<file path="config.mk">
export PLATFORM = ihp-sg13g2
export DESIGN_NAME = load_store_unit
export DESIGN_NICKNAME = d
export VERILOG_FILES = /design/src/rtl/riscv_pkg.sv /design/src/rtl/lsu_align.sv /design/src/rtl/load_store_unit.sv
export SDC_FILE = /design/constraint.sdc
export NUM_CORES = 1
export LEC_CHECK = 0
export BUFFER_PORTS_ARGS = -buffer_cell sg13g2_buf_2
export CAP_MARGIN = 20
export CORE_ASPECT_RATIO = 0.5
export CORE_MARGIN = 18
export CORE_UTILIZATION = 40
export DETAILED_ROUTE_END_ITERATION = 16
export PLACE_DENSITY = 0.67
export SETUP_SLACK_MARGIN = 0.05
export SLEW_MARGIN = 10
export SYNTH_ARGS = -nofsm -noshare
export SYNTH_HDL_FRONTEND = slang
export SYNTH_SLANG_ARGS = --single-unit
</file>
<file path="constraint.sdc">
create_clock -name clk -period 1.1 [get_ports clk]
set_clock_uncertainty 0.1 [all_clocks]
set_input_delay 0 -clock clk [delete_from_list [all_inputs] [get_ports clk]]
set_output_delay 0 -clock clk [all_outputs]
set_load 0.02 [all_outputs]
</file>
<file path="src/rtl/riscv_pkg.sv">
// Shared state encoding, funct3 codes and access-legality helper for the M-stage load/store unit.
package riscv_pkg;

    typedef enum logic [1:0] {
        IDLE,
        REQ,
        WAIT,
        DONE
    } lsu_state_t;

    localparam logic [2:0] F3_B  = 3'b000;
    localparam logic [2:0] F3_H  = 3'b001;
    localparam logic [2:0] F3_W  = 3'b010;
    localparam logic [2:0] F3_BU = 3'b100;
    localparam logic [2:0] F3_HU = 3'b101;

    // Unsigned variants only exist for loads; halves and words must be naturally aligned.
    function automatic logic lsuAccessLegal(input logic [2:0] funct3,
                                            input logic       isStore,
                                            input logic [1:0] offset);
        logic legal;
        legal = 1'b0;
        case (funct3)
            F3_B:    legal = 1'b1;
            F3_H:    legal = !offset[0];
            F3_W:    legal = (offset == 2'b00);
            F3_BU:   legal = !isStore;
            F3_HU:   legal = !isStore && !offset[0];
            default: legal = 1'b0;
        endcase
        return legal;
    endfunction

endpackage

</file>
<file path="src/rtl/lsu_align.sv">
// Combinational lane logic: store byte enables and data replication, load byte/half extraction and extension.
module lsu_align
    import riscv_pkg::*;
(
    input  logic [2:0]  funct3_i,
    input  logic [1:0]  offset_i,
    input  logic [31:0] storeData_i,
    input  logic [31:0] loadWord_i,
    output logic [3:0]  be_o,
    output logic [31:0] wdata_o,
    output logic [31:0] loadData_o
);

    logic [7:0]  loadByte;
    logic [15:0] loadHalf;

    always_comb begin
        be_o    = 4'b0000;
        wdata_o = 32'h0;
        case (funct3_i[1:0])
            2'b00: begin
                be_o    = 4'b0001 << offset_i;
                wdata_o = {4{storeData_i[7:0]}};
            end
            2'b01: begin
                be_o    = offset_i[1] ? 4'b1100 : 4'b0011;
                wdata_o = {2{storeData_i[15:0]}};
            end
            2'b10: begin
                be_o    = 4'b1111;
                wdata_o = storeData_i;
            end
            default: begin
                be_o    = 4'b0000;
                wdata_o = 32'h0;
            end
        endcase
    end

    assign loadByte = loadWord_i[{offset_i, 3'b000} +: 8];
    assign loadHalf = loadWord_i[{offset_i[1], 4'b0000} +: 16];

    always_comb begin
        loadData_o = 32'h0;
        case (funct3_i)
            F3_B:    loadData_o = {{24{loadByte[7]}}, loadByte};
            F3_H:    loadData_o = {{16{loadHalf[15]}}, loadHalf};
            F3_W:    loadData_o = loadWord_i;
            F3_BU:   loadData_o = {24'h0, loadByte};
            F3_HU:   loadData_o = {16'h0, loadHalf};
            default: loadData_o = 32'h0;
        endcase
    end

endmodule

</file>
<file path="src/rtl/load_store_unit.sv">
// M-stage load/store engine: valid/ready data-memory port, pipeline stall, access-error flag and the
// MEM/WB load-data register.
module load_store_unit
    import riscv_pkg::*;
#(
    parameter int ADDR_W = 32,
    parameter int DATA_W = 32
) (
    input  logic              clk,
    input  logic              rst_n,
    input  logic              MemReadM,
    input  logic              MemWriteM,
    input  logic [2:0]        Funct3M,
    input  logic [ADDR_W-1:0] ALUResultM,
    input  logic [DATA_W-1:0] WriteDataM,
    output logic              StallLSU,
    output logic              AccessErrM,
    output logic              dmem_req_valid,
    input  logic              dmem_req_ready,
    output logic              dmem_we,
    output logic [3:0]        dmem_be,
    output logic [ADDR_W-1:0] dmem_addr,
    output logic [DATA_W-1:0] dmem_wdata,
    input  logic              dmem_rsp_valid,
    input  logic [DATA_W-1:0] dmem_rdata,
    output logic [DATA_W-1:0] ReadDataW
);

    lsu_state_t        state_q, state_d;
    logic [ADDR_W-1:0] addr_q;
    logic [2:0]        funct3_q;
    logic [DATA_W-1:0] storeData_q;
    logic              isStore_q;
    logic [DATA_W-1:0] loadData_q;
    logic [DATA_W-1:0] readDataW_q, readDataW_d;

    logic              access;
    logic              legal;
    logic              startAccess;
    logic              accessErr;
    logic              stall;
    logic              reqValid;
    logic              loadCapture;
    logic [3:0]        alignBe;
    logic [31:0]       alignWdata;
    logic [31:0]       alignLoad;

    assign access = MemReadM | MemWriteM;
    assign legal  = lsuAccessLegal(Funct3M, MemWriteM, ALUResultM[1:0]);

    always_comb begin
        state_d     = state_q;
        startAccess = 1'b0;
        accessErr   = 1'b0;
        stall       = 1'b0;
        reqValid    = 1'b0;
        loadCapture = 1'b0;
        case (state_q)
            IDLE: begin
                if (access && legal) begin
                    startAccess = 1'b1;
                    stall       = 1'b1;
                    state_d     = REQ;
                end else if (access) begin
                    accessErr = 1'b1;
                end
            end
            REQ: begin
                stall    = 1'b1;
                reqValid = 1'b1;
                if (dmem_req_ready) begin
                    state_d = isStore_q ? DONE : WAIT;
                end
            end
            WAIT: begin
                stall = 1'b1;
                if (dmem_rsp_valid) begin
                    loadCapture = 1'b1;
                    state_d     = DONE;
                end
            end
            DONE: begin
                state_d = IDLE;
            end
            default: begin
                state_d = IDLE;
            end
        endcase
    end

    // DONE keeps the stall low so the pipeline advances; only a completed load reaches the W stage.
    assign readDataW_d = (state_q == DONE && !isStore_q) ? loadData_q : '0;

    always_ff @(posedge clk or negedge rst_n) begin
        if (!rst_n) begin
            state_q     <= IDLE;
            addr_q      <= '0;
            funct3_q    <= 3'b000;
            storeData_q <= '0;
            isStore_q   <= 1'b0;
            loadData_q  <= '0;
            readDataW_q <= '0;
        end else begin
            state_q <= state_d;
            if (startAccess) begin
                addr_q      <= ALUResultM;
                funct3_q    <= Funct3M;
                storeData_q <= WriteDataM;
                isStore_q   <= MemWriteM;
            end
            if (loadCapture) begin
                loadData_q <= alignLoad;
            end
            if (!stall) begin
                readDataW_q <= readDataW_d;
            end
        end
    end

    lsu_align u_align (
        .funct3_i   (funct3_q),
        .offset_i   (addr_q[1:0]),
        .storeData_i(storeData_q),
        .loadWord_i (dmem_rdata),
        .be_o       (alignBe),
        .wdata_o    (alignWdata),
        .loadData_o (alignLoad)
    );

    // The stall and error flags decode live inputs, so they are masked while reset is held.
    assign StallLSU       = rst_n & stall;
    assign AccessErrM     = rst_n & accessErr;
    assign dmem_req_valid = reqValid;
    assign dmem_we        = reqValid & isStore_q;
    assign dmem_be        = (reqValid && isStore_q) ? alignBe : 4'b0000;
    assign dmem_addr      = reqValid ? {addr_q[ADDR_W-1:2], 2'b00} : '0;
    assign dmem_wdata     = (reqValid && isStore_q) ? alignWdata : '0;
    assign ReadDataW      = readDataW_q;

endmodule

</file>
After elaboration in Yosys (flattened, before gate mapping)

Cells that the tools add are included.

Flip-flop bits (word level): 134
Bits of input ports: 105
Output and inout port bits: 104
Word-level logic and storage cells: 67

Equality and inequality tests: 16
Shifts and indexed selects: 3
Mux-type cells: 23
Bitwise logic cells: 4
Reductions and logical operators: 14

Operators by type and width:

| cell                                             | count |
|---|---|
| one-hot mux 32 bit (5 select lines)              | 1 |
| two-way mux 32 bit                               | 3 |
| one-hot mux 32 bit (3 select lines)              | 1 |
| variable part select 32 x 6 -> 16 bit            | 1 |
| variable part select 32 x 6 -> 8 bit             | 1 |
| == test 3 bit (second input constant)            | 4 |
| one-hot mux 4 bit (3 select lines)               | 1 |
| two-way mux 1 bit                                | 9 |
| two-way mux 4 bit                                | 2 |
| one-hot mux 2 bit (4 select lines)               | 1 |
| == test 2 bit (second input constant)            | 3 |
| == test 3 x 1 -> 1 bit (second input constant)   | 2 |
| == test 3 x 2 -> 1 bit (second input constant)   | 2 |
| zero test 2 bit                                  | 3 |
| zero test 3 bit                                  | 2 |
| two-way mux 2 bit                                | 3 |
| != test 2 bit (second input constant)            | 3 |
| one-hot mux 1 bit (5 select lines)               | 1 |
| == test 2 x 1 -> 1 bit (second input constant)   | 2 |
| logical AND 1 bit                                | 4 |
| << shifter 1 x 2 -> 4 bit (first input constant) | 1 |
| AND 1 bit                                        | 3 |
| zero test 1 bit                                  | 3 |
| AND reduction 3 bit                              | 1 |
| 3 further kinds                                  | 3 |

Logic depth before layout (Yosys ltp)

Gate-level depths: netlist (run 1).

Word-level depth: 7
Gate-level depth with buffers: 8
Mapped depth without buffers: 5

Hierarchy

A second synthesis (run 1) with hierarchy kept.

Cells, all modules: 627
Area, all modules: 12551.4 um2

Modules (own cells, without submodules):

| module          | times used | cells an instance | area an instance (um2) | seq. area each (um2) |
|---|---|---|---|---|
| load_store_unit | 1          | 428               | 10394.7                | 6564.5 |
| lsu_align       | 1          | 199               | 2156.7                 | 0.0 |

Least setup slack after synthesis (run 1)

Ideal clock, no wire load.

Path kind: register -> register
Start: reg state_q[1]
End: reg storeData_q[3]
Setup time: 0.122 ns
Data arrival time: 0.937 ns
Required time: 0.878 ns
Setup slack: -0.059 ns
Cell stages (with the launch flop): 8
Buffers on the path: 3
Period minus slack after synthesis: 1.159 ns
Cell sequence: dfrbpq_1 -> buf_8 -> nor2_2 -> nor2b_2 -> nor2b_2 -> buf_8 -> buf_16 -> mux2_1

Word-level cells in the longest chain between the ends: 2

RTL lines:

| item                   | line                   | RTL |
|---|---|---|
| from (decl)            | load_store_unit.sv:29  | `lsu_state_t state_q, state_d;` |
| from (signal assigned) | load_store_unit.sv:104 | `state_q <= state_d;` |
| zero test 2 bit        | load_store_unit.sv:58  | `case (state_q)` |
| two-way mux 1 bit      | load_store_unit.sv:58  |  |
| to (signal assigned)   | load_store_unit.sv:108 | `storeData_q <= WriteDataM;` |
| to (decl)              | load_store_unit.sv:32  | `logic [DATA_W-1:0] storeData_q;` |

Every way passes these cells.
A chain may end at the register's enable or synchronous reset.

Worst setup path after layout (run 1)

Start: in MemWriteM
End: out StallLSU

Word-level cells in the longest chain between the ends: 7
Elaborated cells between the ends (all ways): 8
Classes of those cells: 3 x mux; 2 x bitwise; 3 x reduce/logical

RTL lines:

| item                                 | line                             | RTL |
|---|---|---|
| from (decl)                          | load_store_unit.sv:12            | `input logic MemWriteM,` |
| zero test 1 bit                      | riscv_pkg.sv:27, riscv_pkg.sv:28 |  |
| logical AND 1 bit                    | riscv_pkg.sv:28                  | `F3_HU: legal = !isStore && !offset[0];` |
| one-hot mux 1 bit (5 select lines)   | riscv_pkg.sv:23                  | `case (funct3)` |
| logical AND 1 bit *                  | load_store_unit.sv:60            | `if (access && legal) begin` |
| two-way mux 1 bit *                  | load_store_unit.sv:60            |  |
| one-hot mux 1 bit (2 select lines) * | load_store_unit.sv:58            |  |
| AND 1 bit *                          | load_store_unit.sv:131           | `assign StallLSU = rst_n & stall;` |
| to (decl)                            | load_store_unit.sv:16            | `output logic StallLSU,` |

Mark *: on every way between the ends. The rest lies on a longest branch, timed or not.

==> results of run 1 <==
## power breakdown
group | total [µW] | internal (µW) | switching (µW)
combinational | 9440 | 5570 | 3870
clock | 6170 | 4330 | 1840
sequential | 10300 | 9400 | 895
## final cells by class
| class | count | share of cell area (%) |
|---|---|---|
| clock buffers | 50 | 7.43 |
| clock inverters | 6 | 0.160 |
| inverters | 19 | 0.580 |
| multi-input cells | 426 | 24.1 |
| flip-flops and latches | 134 | 32.3 |
| tie cells | 2 | 0.0713 |
| repair buffers | 483 | 35.4 |
## placed cells by master (no fill, tap or decap), types with 2 or more instances in the layout
cell	count
buf_2	196
dfrbpq_1	129
buf_8	114
dlygate4sd3_1	105
nand2_1	89
mux2_1	86
buf_1	70
a22oi_1	59
buf_16	43
a21oi_1	34
and2_1	27
nand3b_1	25
inv_1	23
a21oi_2	20
and2_2	16
nor2_2	14
nor2_1	11
o21ai_1	9
nor3_1	8
nor2b_2	6
nand2_2	5
dfrbpq_2	5
buf_4	5
nand2b_1	4
nor2b_1	4
a221oi_1	2
nand3_1	2
tielo	2
## worst max-delay path: cells and delay by family
family / cells / cell delay, ns
AO/OA/AOI/OAI: 1 / 0.26
AND/OR/NAND/NOR: 4 / 0.30
buffers and inverters: 5 / 0.80
## Yosys cell counts
| cell type | n | area share, % |
|---|---|---|
| a21o_1 | 1 | 0.10 |
| a21oi_1 | 51 | 3.8 |
| a21oi_2 | 3 | 0.36 |
| a221oi_1 | 2 | 0.24 |
| a22oi_1 | 59 | 5.3 |
| and2_1 | 43 | 3.2 |
| and3_1 | 1 | 0.10 |
| buf_1 | 28 | 1.7 |
| buf_16 | 6 | 2.2 |
| buf_2 | 10 | 0.75 |
| buf_4 | 7 | 0.84 |
| buf_8 | 3 | 0.58 |
| dfrbpq_1 | 134 | 54 |
| inv_1 | 19 | 0.85 |
| mux2_1 | 86 | 13 |
| nand2_1 | 94 | 5.6 |
| nand2b_1 | 5 | 0.37 |
| nand3_1 | 2 | 0.15 |
| nand3b_1 | 25 | 2.6 |
| nor2_1 | 22 | 1.3 |
| nor2_2 | 3 | 0.27 |
| nor2b_1 | 6 | 0.45 |
| nor2b_2 | 4 | 0.42 |
| nor3_1 | 9 | 0.67 |
| nor4_1 | 1 | 0.090 |
| o21ai_1 | 9 | 0.67 |
| tielo | 1 | 0.060 |
## metrics by stage
step           hold slack (ns)  total power (µW)  setup TNS (ns)
2_1_floorplan         -0.00906             14100           -3.46
3_3_place_gp            0.0893             16500           -2.51
3_5_place_dp            0.0886             16600           -8.74
4_1_cts                 -0.269             24600          -26.90
5_1_grt                 0.0337             26900          -53.30
6_report                0.0241             25900          -42.34
## worst max-delay path by stage
stage                           endpoint  depth (start not counted)       start  slack, ns
after floorplan           storeData_q[3]                          7  state_q[1]      -0.06
after global placement        addr_q[13]                          8  Funct3M[0]      -0.07
after detailed placement      addr_q[16]                          9  Funct3M[0]      -0.29
after CTS                  dmem_wdata[2]                          7  state_q[0]      -0.29
after global routing            StallLSU                         10   MemWriteM      -0.40
final                           StallLSU                         10   MemWriteM      -0.36
## what timing repair did
item	CTS	global route
hold buffers	100	7
endpoints found under the hold margin	114	6
setup buffers	28	23
resized for setup	149	81
setup endpoints to repair	176	203
pin swaps	22	31
## metal layers
| metal | up-vias | share of wire [%] |
|---|---|---|
| Metal4 | 2 | 8.0 |
| Metal5 | - | 0.039 |
| Metal3 | 333 | 33 |
| Metal2 | 3222 | 59 |
| Metal1 | 3277 | - |
## state kept, by name, indices dropped and copies added (netlist names)
register     count
funct3_q         3
isStore_q        1
storeData_q     32
ReadDataW       32
state_q          2
loadData_q      32
addr_q          32
## cell families after synthesis
kind of cell,synth area share (%)
AO/OA/AOI/OAI,10.5
buffers and inverters,6.96
flip-flops,54.3
multiplexers,12.9
other,0.0600
AND/OR/NAND/NOR,15.3
==> flow_summary.json, run 1 <==
{
  "outcome": "complete, but fails checks",
  "violations": "max-fanout violations, negative setup slack",
  "fin_nets": 1220,
  "ant_nets": 0,
  "yosysWarnings": 1,
  "finalSetupViolCount": 203,
  "initial_utilization_pct": 40.8,
  "die_y_um": 159,
  "cts_tree": "built",
  "post-route-period-util_pct": 132,
  "num_tap_cells": 0,
  "seq_area_frac_synth_pct": 54.3,
  "drt_wl_total_um": 35900,
  "synthToLayoutAreaGrowth_pct": 68.2,
  "drive_gt1_share_pct": 38.3,
  "power_density_nw_per_um2": 1270,
  "hold_violations": 0,
  "multi_input_area_um2": 4900,
  "syn_inst": 634,
  "clock_path_buffers": 3,
  "dr_wl_metal4_um": 2890,
  "hpwl_um": 23400,
  "path_clk_slew_ns": 0.03,
  "grt_first_pass_wirelength_um": 51100,
  "fin_cells": 1120,
  "synth_area_um2": 12100,
  "wl_per_cell_um": 32.0,
  "worst_pin_slew_ns": 0.296,
  "fmax_mhz": 687,
  "synth_cell_types": 27,
  "syn_avg_cell_area_um2": 19.1,
  "firstDrtPassIters": 5,
  "htreeDepth": 5,
  "register_area_um2": 6570,
  "arrival_ns": 1.36,
  "grt_use_metal4_pct": 1.05,
  "placed_area_um2": 14600,
  "grtUsagemetal3_pct": 11.8,
  "r2r-start": "state_q[0]",
  "fin_crit_ns": 1.46,
  "grt_most_used_layer": "Metal2",
  "overflow": 0,
  "crit_path_max_incr_delay_ns": 0.42,
  "startpoint_type": "input port",
  "fin_area_um2": 20400,
  "relSlewSlack_pct": 88.2,
  "utilization_pct": 68.6,
  "dieArea_um2": 44800,
  "diodes": 0,
  "dr.first_iter.drc_count": 571,
  "crit_chain": "buf_2 -> dlygate4sd3_1 -> a221oi_1 -> nor2_2 -> buf_2 -> nor2_2 -> nor2b_2 -> buf_8 -> nor3_2 -> buf_2",
  "synth-seq-cells": 134,
  "r2r_slack_ns": -0.26,
  "rsz0062_at_grt": "true",
  "cp.required_ns": 1.00,
  "dp.cells": 910,
  "use_metal2_pct": 28.3,
  "drv_fanout": 1,
  "portBuffers": 206,
  "wl_metal2_um": 21300,
  "cts_sinks": 134,
  "grt_pass1_vias": 6762,
  "worstReg2RegEnd": "loadData_q[30]",
  "cp-end-kind": "output port",
  "gp_congestion": 0.488,
  "static-leakage-power_uw": 0.857,
  "hold_path_class": "input port to async pin",
  "drv_cap": 0,
  "grt_max_degree": 17,
  "die_w_um": 282,
  "core-area_um2": 29700,
  "drc": 0,
  "critPathKind": "input port to output port",
  "place_ws_ns": -0.292,
  "wl_metal3_um": 11700,
  "cts_root_buf": "buf_8",
  "peakVddDrop_mv": 28.0,
  "nFillCells": 1174,
  "cts_buffers": 49,
  "fin_ws_ns": -0.356,
  "dr_total_vias": 6834,
  "crit_fanout": 2,
  "core.rowCount": 32,
  "via_per_inst": 6.10,
  "slew_viol_final": 0,
  "ios": 209,
  "reg2reg_depth": 9,
  "grt_usage_pct": 9.78,
  "slowest_stage": "dlygate4sd3_1",
  "worstSkewPairLatency_ns": 0.36,
  "antenna_found_initial": 0,
  "cp_common_cell": "buf_2"
}
(Power assumes the default switching activity.)
==> inputs of run 2 (changes only) <==
--- a/config.mk
+++ b/config.mk
@@ -11,9 +11,10 @@
 export CORE_MARGIN = 18
 export CORE_UTILIZATION = 40
 export DETAILED_ROUTE_END_ITERATION = 16
-export PLACE_DENSITY = 0.67
+export PLACE_DENSITY = 0.66
 export SETUP_SLACK_MARGIN = 0.05
 export SLEW_MARGIN = 10
 export SYNTH_ARGS = -nofsm -noshare
 export SYNTH_HDL_FRONTEND = slang
+export SYNTH_HIERARCHICAL = 1
 export SYNTH_SLANG_ARGS = --single-unit
==> flow_summary.json, run 2 <==
{
  "outcome": "complete, but fails checks",
  "violations": "max-fanout violations, negative setup slack",
  "whs_ns": 0.0851,
  "hold_violations": 0,
  "antenna_found_initial": 0,
  "cts_buffers": 49,
  "wl_per_cell_um": 31.2,
  "hold_path_class": "input port to register",
  "fin_nets": 1217,
  "seq_area_frac_synth_pct": 52.3,
  "min_to": "addr_q[22]",
  "cp.required_ns": 1.00,
  "initial_utilization_pct": 41.5,
  "grt_pass1_vias": 6686,
  "static-leakage-power_uw": 0.889,
  "path_depth": 7,
  "peakVddDrop_mv": 23.9,
  "synth_commonest_cells": "134 x dfrbpq_1, 110 x and2_1, 109 x mux2_1",
  "drc": 0,
  "dr.first_iter.drc_count": 433,
  "r2r_slack_ns": -0.23,
  "diodes": 0,
  "drv_cap": 0,
  "cts_sinks": 134,
  "startpoint_type": "register",
  "synth_area_leaders": "dfrbpq_1 52%, mux2_1 16%, and2_1 8.0%",
  "die_w_um": 287,
  "final_cell_mix": "214 x buf_2, 128 x dfrbpq_1, 109 x mux2_1",
  "finalSetupViolCount": 202,
  "path_clk_slew_ns": 0.03,
  "via_per_inst": 5.97,
  "critPathKind": "register to output port",
  "fin_ws_ns": -0.256,
  "grt_max_degree": 17,
  "portBuffers": 206,
  "syn_inst": 627,
  "core.rowCount": 32,
  "synth_area_um2": 12600,
  "clock_path_buffers": 3,
  "ios": 209,
  "crit_fanout": 4,
  "relSlewSlack_pct": 90.0,
  "crit_chain": "buf_8 -> nor2b_2 -> and2_2 -> buf_1 -> buf_8 -> and2_1 -> buf_2",
  "synthToLayoutAreaGrowth_pct": 60.5,
  "worstSkewPairLatency_ns": 0.37,
  "nFillCells": 1269,
  "overflow": 0,
  "utilization_pct": 66.6,
  "gp_congestion": 0.508,
  "cts_root_buf": "buf_8",
  "slowest_stage": "dfrbpq_2",
  "rsz0062_at_grt": "true",
  "drv_fanout": 1,
  "grt_usage_pct": 9.47,
  "drt_wl_total_um": 34900,
  "worstReg2RegEnd": "storeData_q[29]",
  "cts_tree": "built",
  "r2r-start": "state_q[0]",
  "cp-end-kind": "output port",
  "yosysWarnings": 4,
  "synth_cell_types": 30,
  "num_tap_cells": 0,
  "synth_largest_area_cell": "dfrbpq_1",
  "slew_viol_final": 0,
  "htreeDepth": 5,
  "synth_most_common_cell": "dfrbpq_1",
  "synth-seq-cells": 134,
  "die_y_um": 161,
  "firstDrtPassIters": 4,
  "grt_first_pass_wirelength_um": 50400,
  "crit_buf_inv": 4,
  "post-route-period-util_pct": 123,
  "final_common_cell": "buf_2",
  "dr_total_vias": 6686,
  "hold_depth": 3,
  "syn_avg_cell_area_um2": 20.0,
  "crit_path_max_incr_delay_ns": 0.19,
  "cp_common_cell": "buf_8",
  "hpwl_um": 23200,
  "cp-startpoint": "state_q[0]",
  "core-area_um2": 30200,
  "arrival_ns": 1.26,
  "hp-start": "ALUResultM[22]",
  "power_density_nw_per_um2": 1310,
  "yosysTopAreaCellShare_pct": 52.3,
  "dominantRegCellSynth": "dfrbpq_1",
  "cp_top_family": "buffers and inverters",
  "reg2reg_depth": 9,
  "drive_gt1_share_pct": 37.2,
  "dieArea_um2": 46200,
  "worst_pin_slew_ns": 0.250,
  "ant_nets": 0,
  "fin_crit_ns": 1.36,
  "fmax_mhz": 737
}
[run 2: area by class of cell]
type                       instances  area [µm²]  area share [%]
clock buffer                      52        1530            7.58
inverter                          16        92.5           0.459
timing repair buffer             481        6610            32.8
clock inverter                     6        32.7           0.162
sequential                       134        6580            32.6
tie                                2        14.5          0.0721
multi-input combinational        428        5290            26.3
[run 2: routing by layer]
metal | routed length, µm | global-route usage (%) | up-vias
Metal2 | 21200 | 27.3 | 3148
Metal5 | 0 | 0 | -
Metal4 | 2350 | 0.695 | 0
Metal3 | 11400 | 11.7 | 302
Metal1 | - | - | 3236
[run 2: how the worst max path moves through the flow]
stage | endpoint | slack [ns]
2_1_floorplan | loadData_q[21] | -0.11
3_3_place_gp | loadData_q[4] | -0.08
3_5_place_dp | addr_q[21] | -0.40
4_1_cts | dmem_wdata[2] | -0.26
5_1_grt | dmem_wdata[12] | -0.35
6_report | dmem_wdata[8] | -0.26
[run 2: tightest hold or removal path, delay by kind of cell]
family,cells,cell delay (ns)
multiplexers,1,0.08
buffers and inverters,2,0.41
[run 2: kinds of logic (layout without fill, tap and decap cells)]
kind of cell / count (synthesis) / count (layout) / share of synthesized area (%)
and+or+nand+nor: 180 / 180 / 12.7
muxes: 118 / 118 / 17.2
AOI/OAI and AO/OA: 130 / 130 / 11.4
DFF: 134 / 134 / 52.3
buffers and inverters: 64 / 555 / 6.33
other: 1 / 2 / 0.0578
[run 2: power by group]
| part | switching [µW] | internal (µW) |
|---|---|---|
| combinational | 4260 | 5770 |
| clock | 1910 | 4350 |
| sequential | 788 | 9310 |
[run 2: metrics by stage]
step           cell area [µm²]  total power (µW)  std cells  worst slack (ns)  setup TNS, ns
4_1_cts                  19500             25400       1104            -0.259         -26.27
6_report                 20100             26400       1119            -0.256         -36.79
5_1_grt                  20100             27500       1119            -0.350         -51.20
3_5_place_dp             15300             17700        917            -0.398         -16.38
2_1_floorplan            12600             15100        628            -0.110          -5.60
3_3_place_gp             15300             17500        915           -0.0785          -1.58
[run 2: timing repair]
item / 4_1_cts / 5_1_grt
pin swaps: 40 / 26
hold buffers: 105 / 0
endpoints found under the setup margin: 194 / 203
resized for setup: 91 / 55
setup buffers: 25 / 17
hold endpoints to repair: 127 / 0
==> inputs of run 3 (changes only) <==
--- a/config.mk
+++ b/config.mk
@@ -11,10 +11,10 @@
 export CORE_MARGIN = 18
 export CORE_UTILIZATION = 40
 export DETAILED_ROUTE_END_ITERATION = 16
-export PLACE_DENSITY = 0.66
 export SETUP_SLACK_MARGIN = 0.05
 export SLEW_MARGIN = 10
 export SYNTH_ARGS = -nofsm -noshare
 export SYNTH_HDL_FRONTEND = slang
 export SYNTH_HIERARCHICAL = 1
 export SYNTH_SLANG_ARGS = --single-unit
+export TNS_END_PERCENT = 10
==> constraint.sdc (replaced) <==
create_clock -name clk -period 1.6 [get_ports clk]
set_clock_uncertainty 0.1 [all_clocks]
set_input_delay 0 -clock clk [delete_from_list [all_inputs] [get_ports clk]]
set_output_delay 0 -clock clk [all_outputs]
set_load 0.02 [all_outputs]
==> flow_summary.json, run 3 (synthesized netlist as in run 2, its figures left out) <==
{
  "initial_utilization_pct": 41.5,
  "via_per_inst": 5.78,
  "clock_path_buffers": 3,
  "drv_cap": 0,
  "cts_sinks": 134,
  "cp-end-kind": "register",
  "dr.first_iter.drc_count": 358,
  "post-route-period-util_pct": 94.2,
  "grt_usage_pct": 8.65,
  "hpwl_um": 22900,
  "hp-start": "MemReadM",
  "path_clk_slew_ns": 0.03,
  "tns_ns": 0,
  "hold_path_class": "input port to register",
  "power_uw": 16000,
  "dr_total_vias": 6063,
  "slew_viol_final": 0,
  "cp.required_ns": 1.74,
  "reg2reg_depth": 5,
  "power_density_nw_per_um2": 893,
  "firstDrtPassIters": 5,
  "grt_max_degree": 17,
  "fin_nets": 1150,
  "grt_pass1_vias": 6306,
  "final_common_cell": "buf_2",
  "startpoint_type": "register",
  "gp_congestion": 0.515,
  "cts_root_buf": "buf_8",
  "wl_per_cell_um": 29.0,
  "critPathKind": "register to register",
  "finalSetupViolCount": 0,
  "drc": 0,
  "drv_fanout": 1,
  "synthToLayoutAreaGrowth_pct": 42.4,
  "ant_nets": 0,
  "multi_input_area_um2": 5210,
  "die_w_um": 287,
  "antenna_found_initial": 0,
  "die_y_um": 161,
  "grt_first_pass_wirelength_um": 46100,
  "cts_buffers": 49,
  "nFillCells": 1511,
  "core-area_um2": 30200,
  "ios": 209,
  "arrival_ns": 1.65,
  "fin_crit_ns": 1.51,
  "htreeDepth": 5,
  "cp-startpoint": "state_q[0]",
  "cts_tree": "built",
  "worst_pin_slew_ns": 0.286,
  "crit_fanout": 6,
  "r2r-start": "state_q[0]",
  "outcome": "complete, but fails checks",
  "hold_depth": 5,
  "dieArea_um2": 46200,
  "violations": "max-fanout violations",
  "core.rowCount": 32,
  "static-leakage-power_uw": 0.942,
  "peakVddDrop_mv": 18.7,
  "relSlewSlack_pct": 88.6,
  "final_cell_mix": "225 x buf_2, 134 x dfrbpq_1, 109 x and2_1, 109 x mux2_1, 108 x dlygate4sd3_1",
  "rsz0062_at_grt": "true",
  "num_tap_cells": 0,
  "diodes": 0,
  "drt_wl_total_um": 30500,
  "worstSkewPairLatency_ns": 0.36,
  "overflow": 0,
  "hold_violations": 0,
  "portBuffers": 206,
  "fin_ws_ns": 0.0922,
  "drive_gt1_share_pct": 30.1,
  "place_ws_ns": -0.0116,
  "fmax_mhz": 663,
  "register_area_um2": 6560
}
-- run 3: area by class of cell --
class                      count  share of cell area [%]
tie                            2                  0.0812
inverter                      16                   0.487
sequential                   134                    36.7
clock inverter                 6                   0.183
clock buffer                  49                    8.41
timing repair buffer         414                    25.0
multi-input combinational    428                    29.1
-- run 3: layer usage --
metal / share of wire (%) / GRT usage [%] / routed length [µm]
Metal5: 0.036 / 0 / 11
Metal4: 4.8 / 0.225 / 1450
Metal3: 34 / 11.0 / 10400
Metal2: 61 / 25.0 / 18600
-- run 3: worst max-delay path, cell delays in order, from the launching register on --
cell and delay (ns):
dfrbpq_1 0.20, nor2_2 0.14, nand2_1 0.07, dlygate4sd3_1 0.38
o21ai_1 0.10, dlygate4sd3_1 0.39
-- run 3: timing repair --
action / 4_1_cts / 5_1_grt
setup buffers: 0 / 4
resized for setup: 6 / 16
hold buffers: 108 / 0
endpoints found under the hold margin: 124 / 0
endpoints found under the setup margin: 56 / 83
-- run 3: where the power goes --
| part | internal (µW) | switching, µW | total (µW) |
|---|---|---|---|
| combinational | 2480 | 2400 | 4880 |
| sequential | 6390 | 506 | 6890 |
| clock | 2970 | 1230 | 4200 |
| total | 11800 | 4140 | 16000 |
-- run 3: final timing paths --
kind / to / slack [ns]
setup / recovery: isStore_q / 0.09
hold / removal: ReadDataW[15] / 0.08
setup reg to reg: isStore_q / 0.09
hold reg to reg: ReadDataW[30] / 0.21
max in group asynchronous: ReadDataW[11] / 0.68
min in group asynchronous: addr_q[20] / 0.17
-- run 3: through the flow --
stage	cell area, µm²	std cells	util (%)	hold WS [ns]
finish	17900	1049	59.1	0.0842
global route	17900	1049	59.1	0.0582
global placement	14500	880	47.8	0.0893
detailed placement	14500	882	47.9	0.0896
floorplan	12600	628	-	-0.00299
CTS	17800	1045	58.9	0.0652
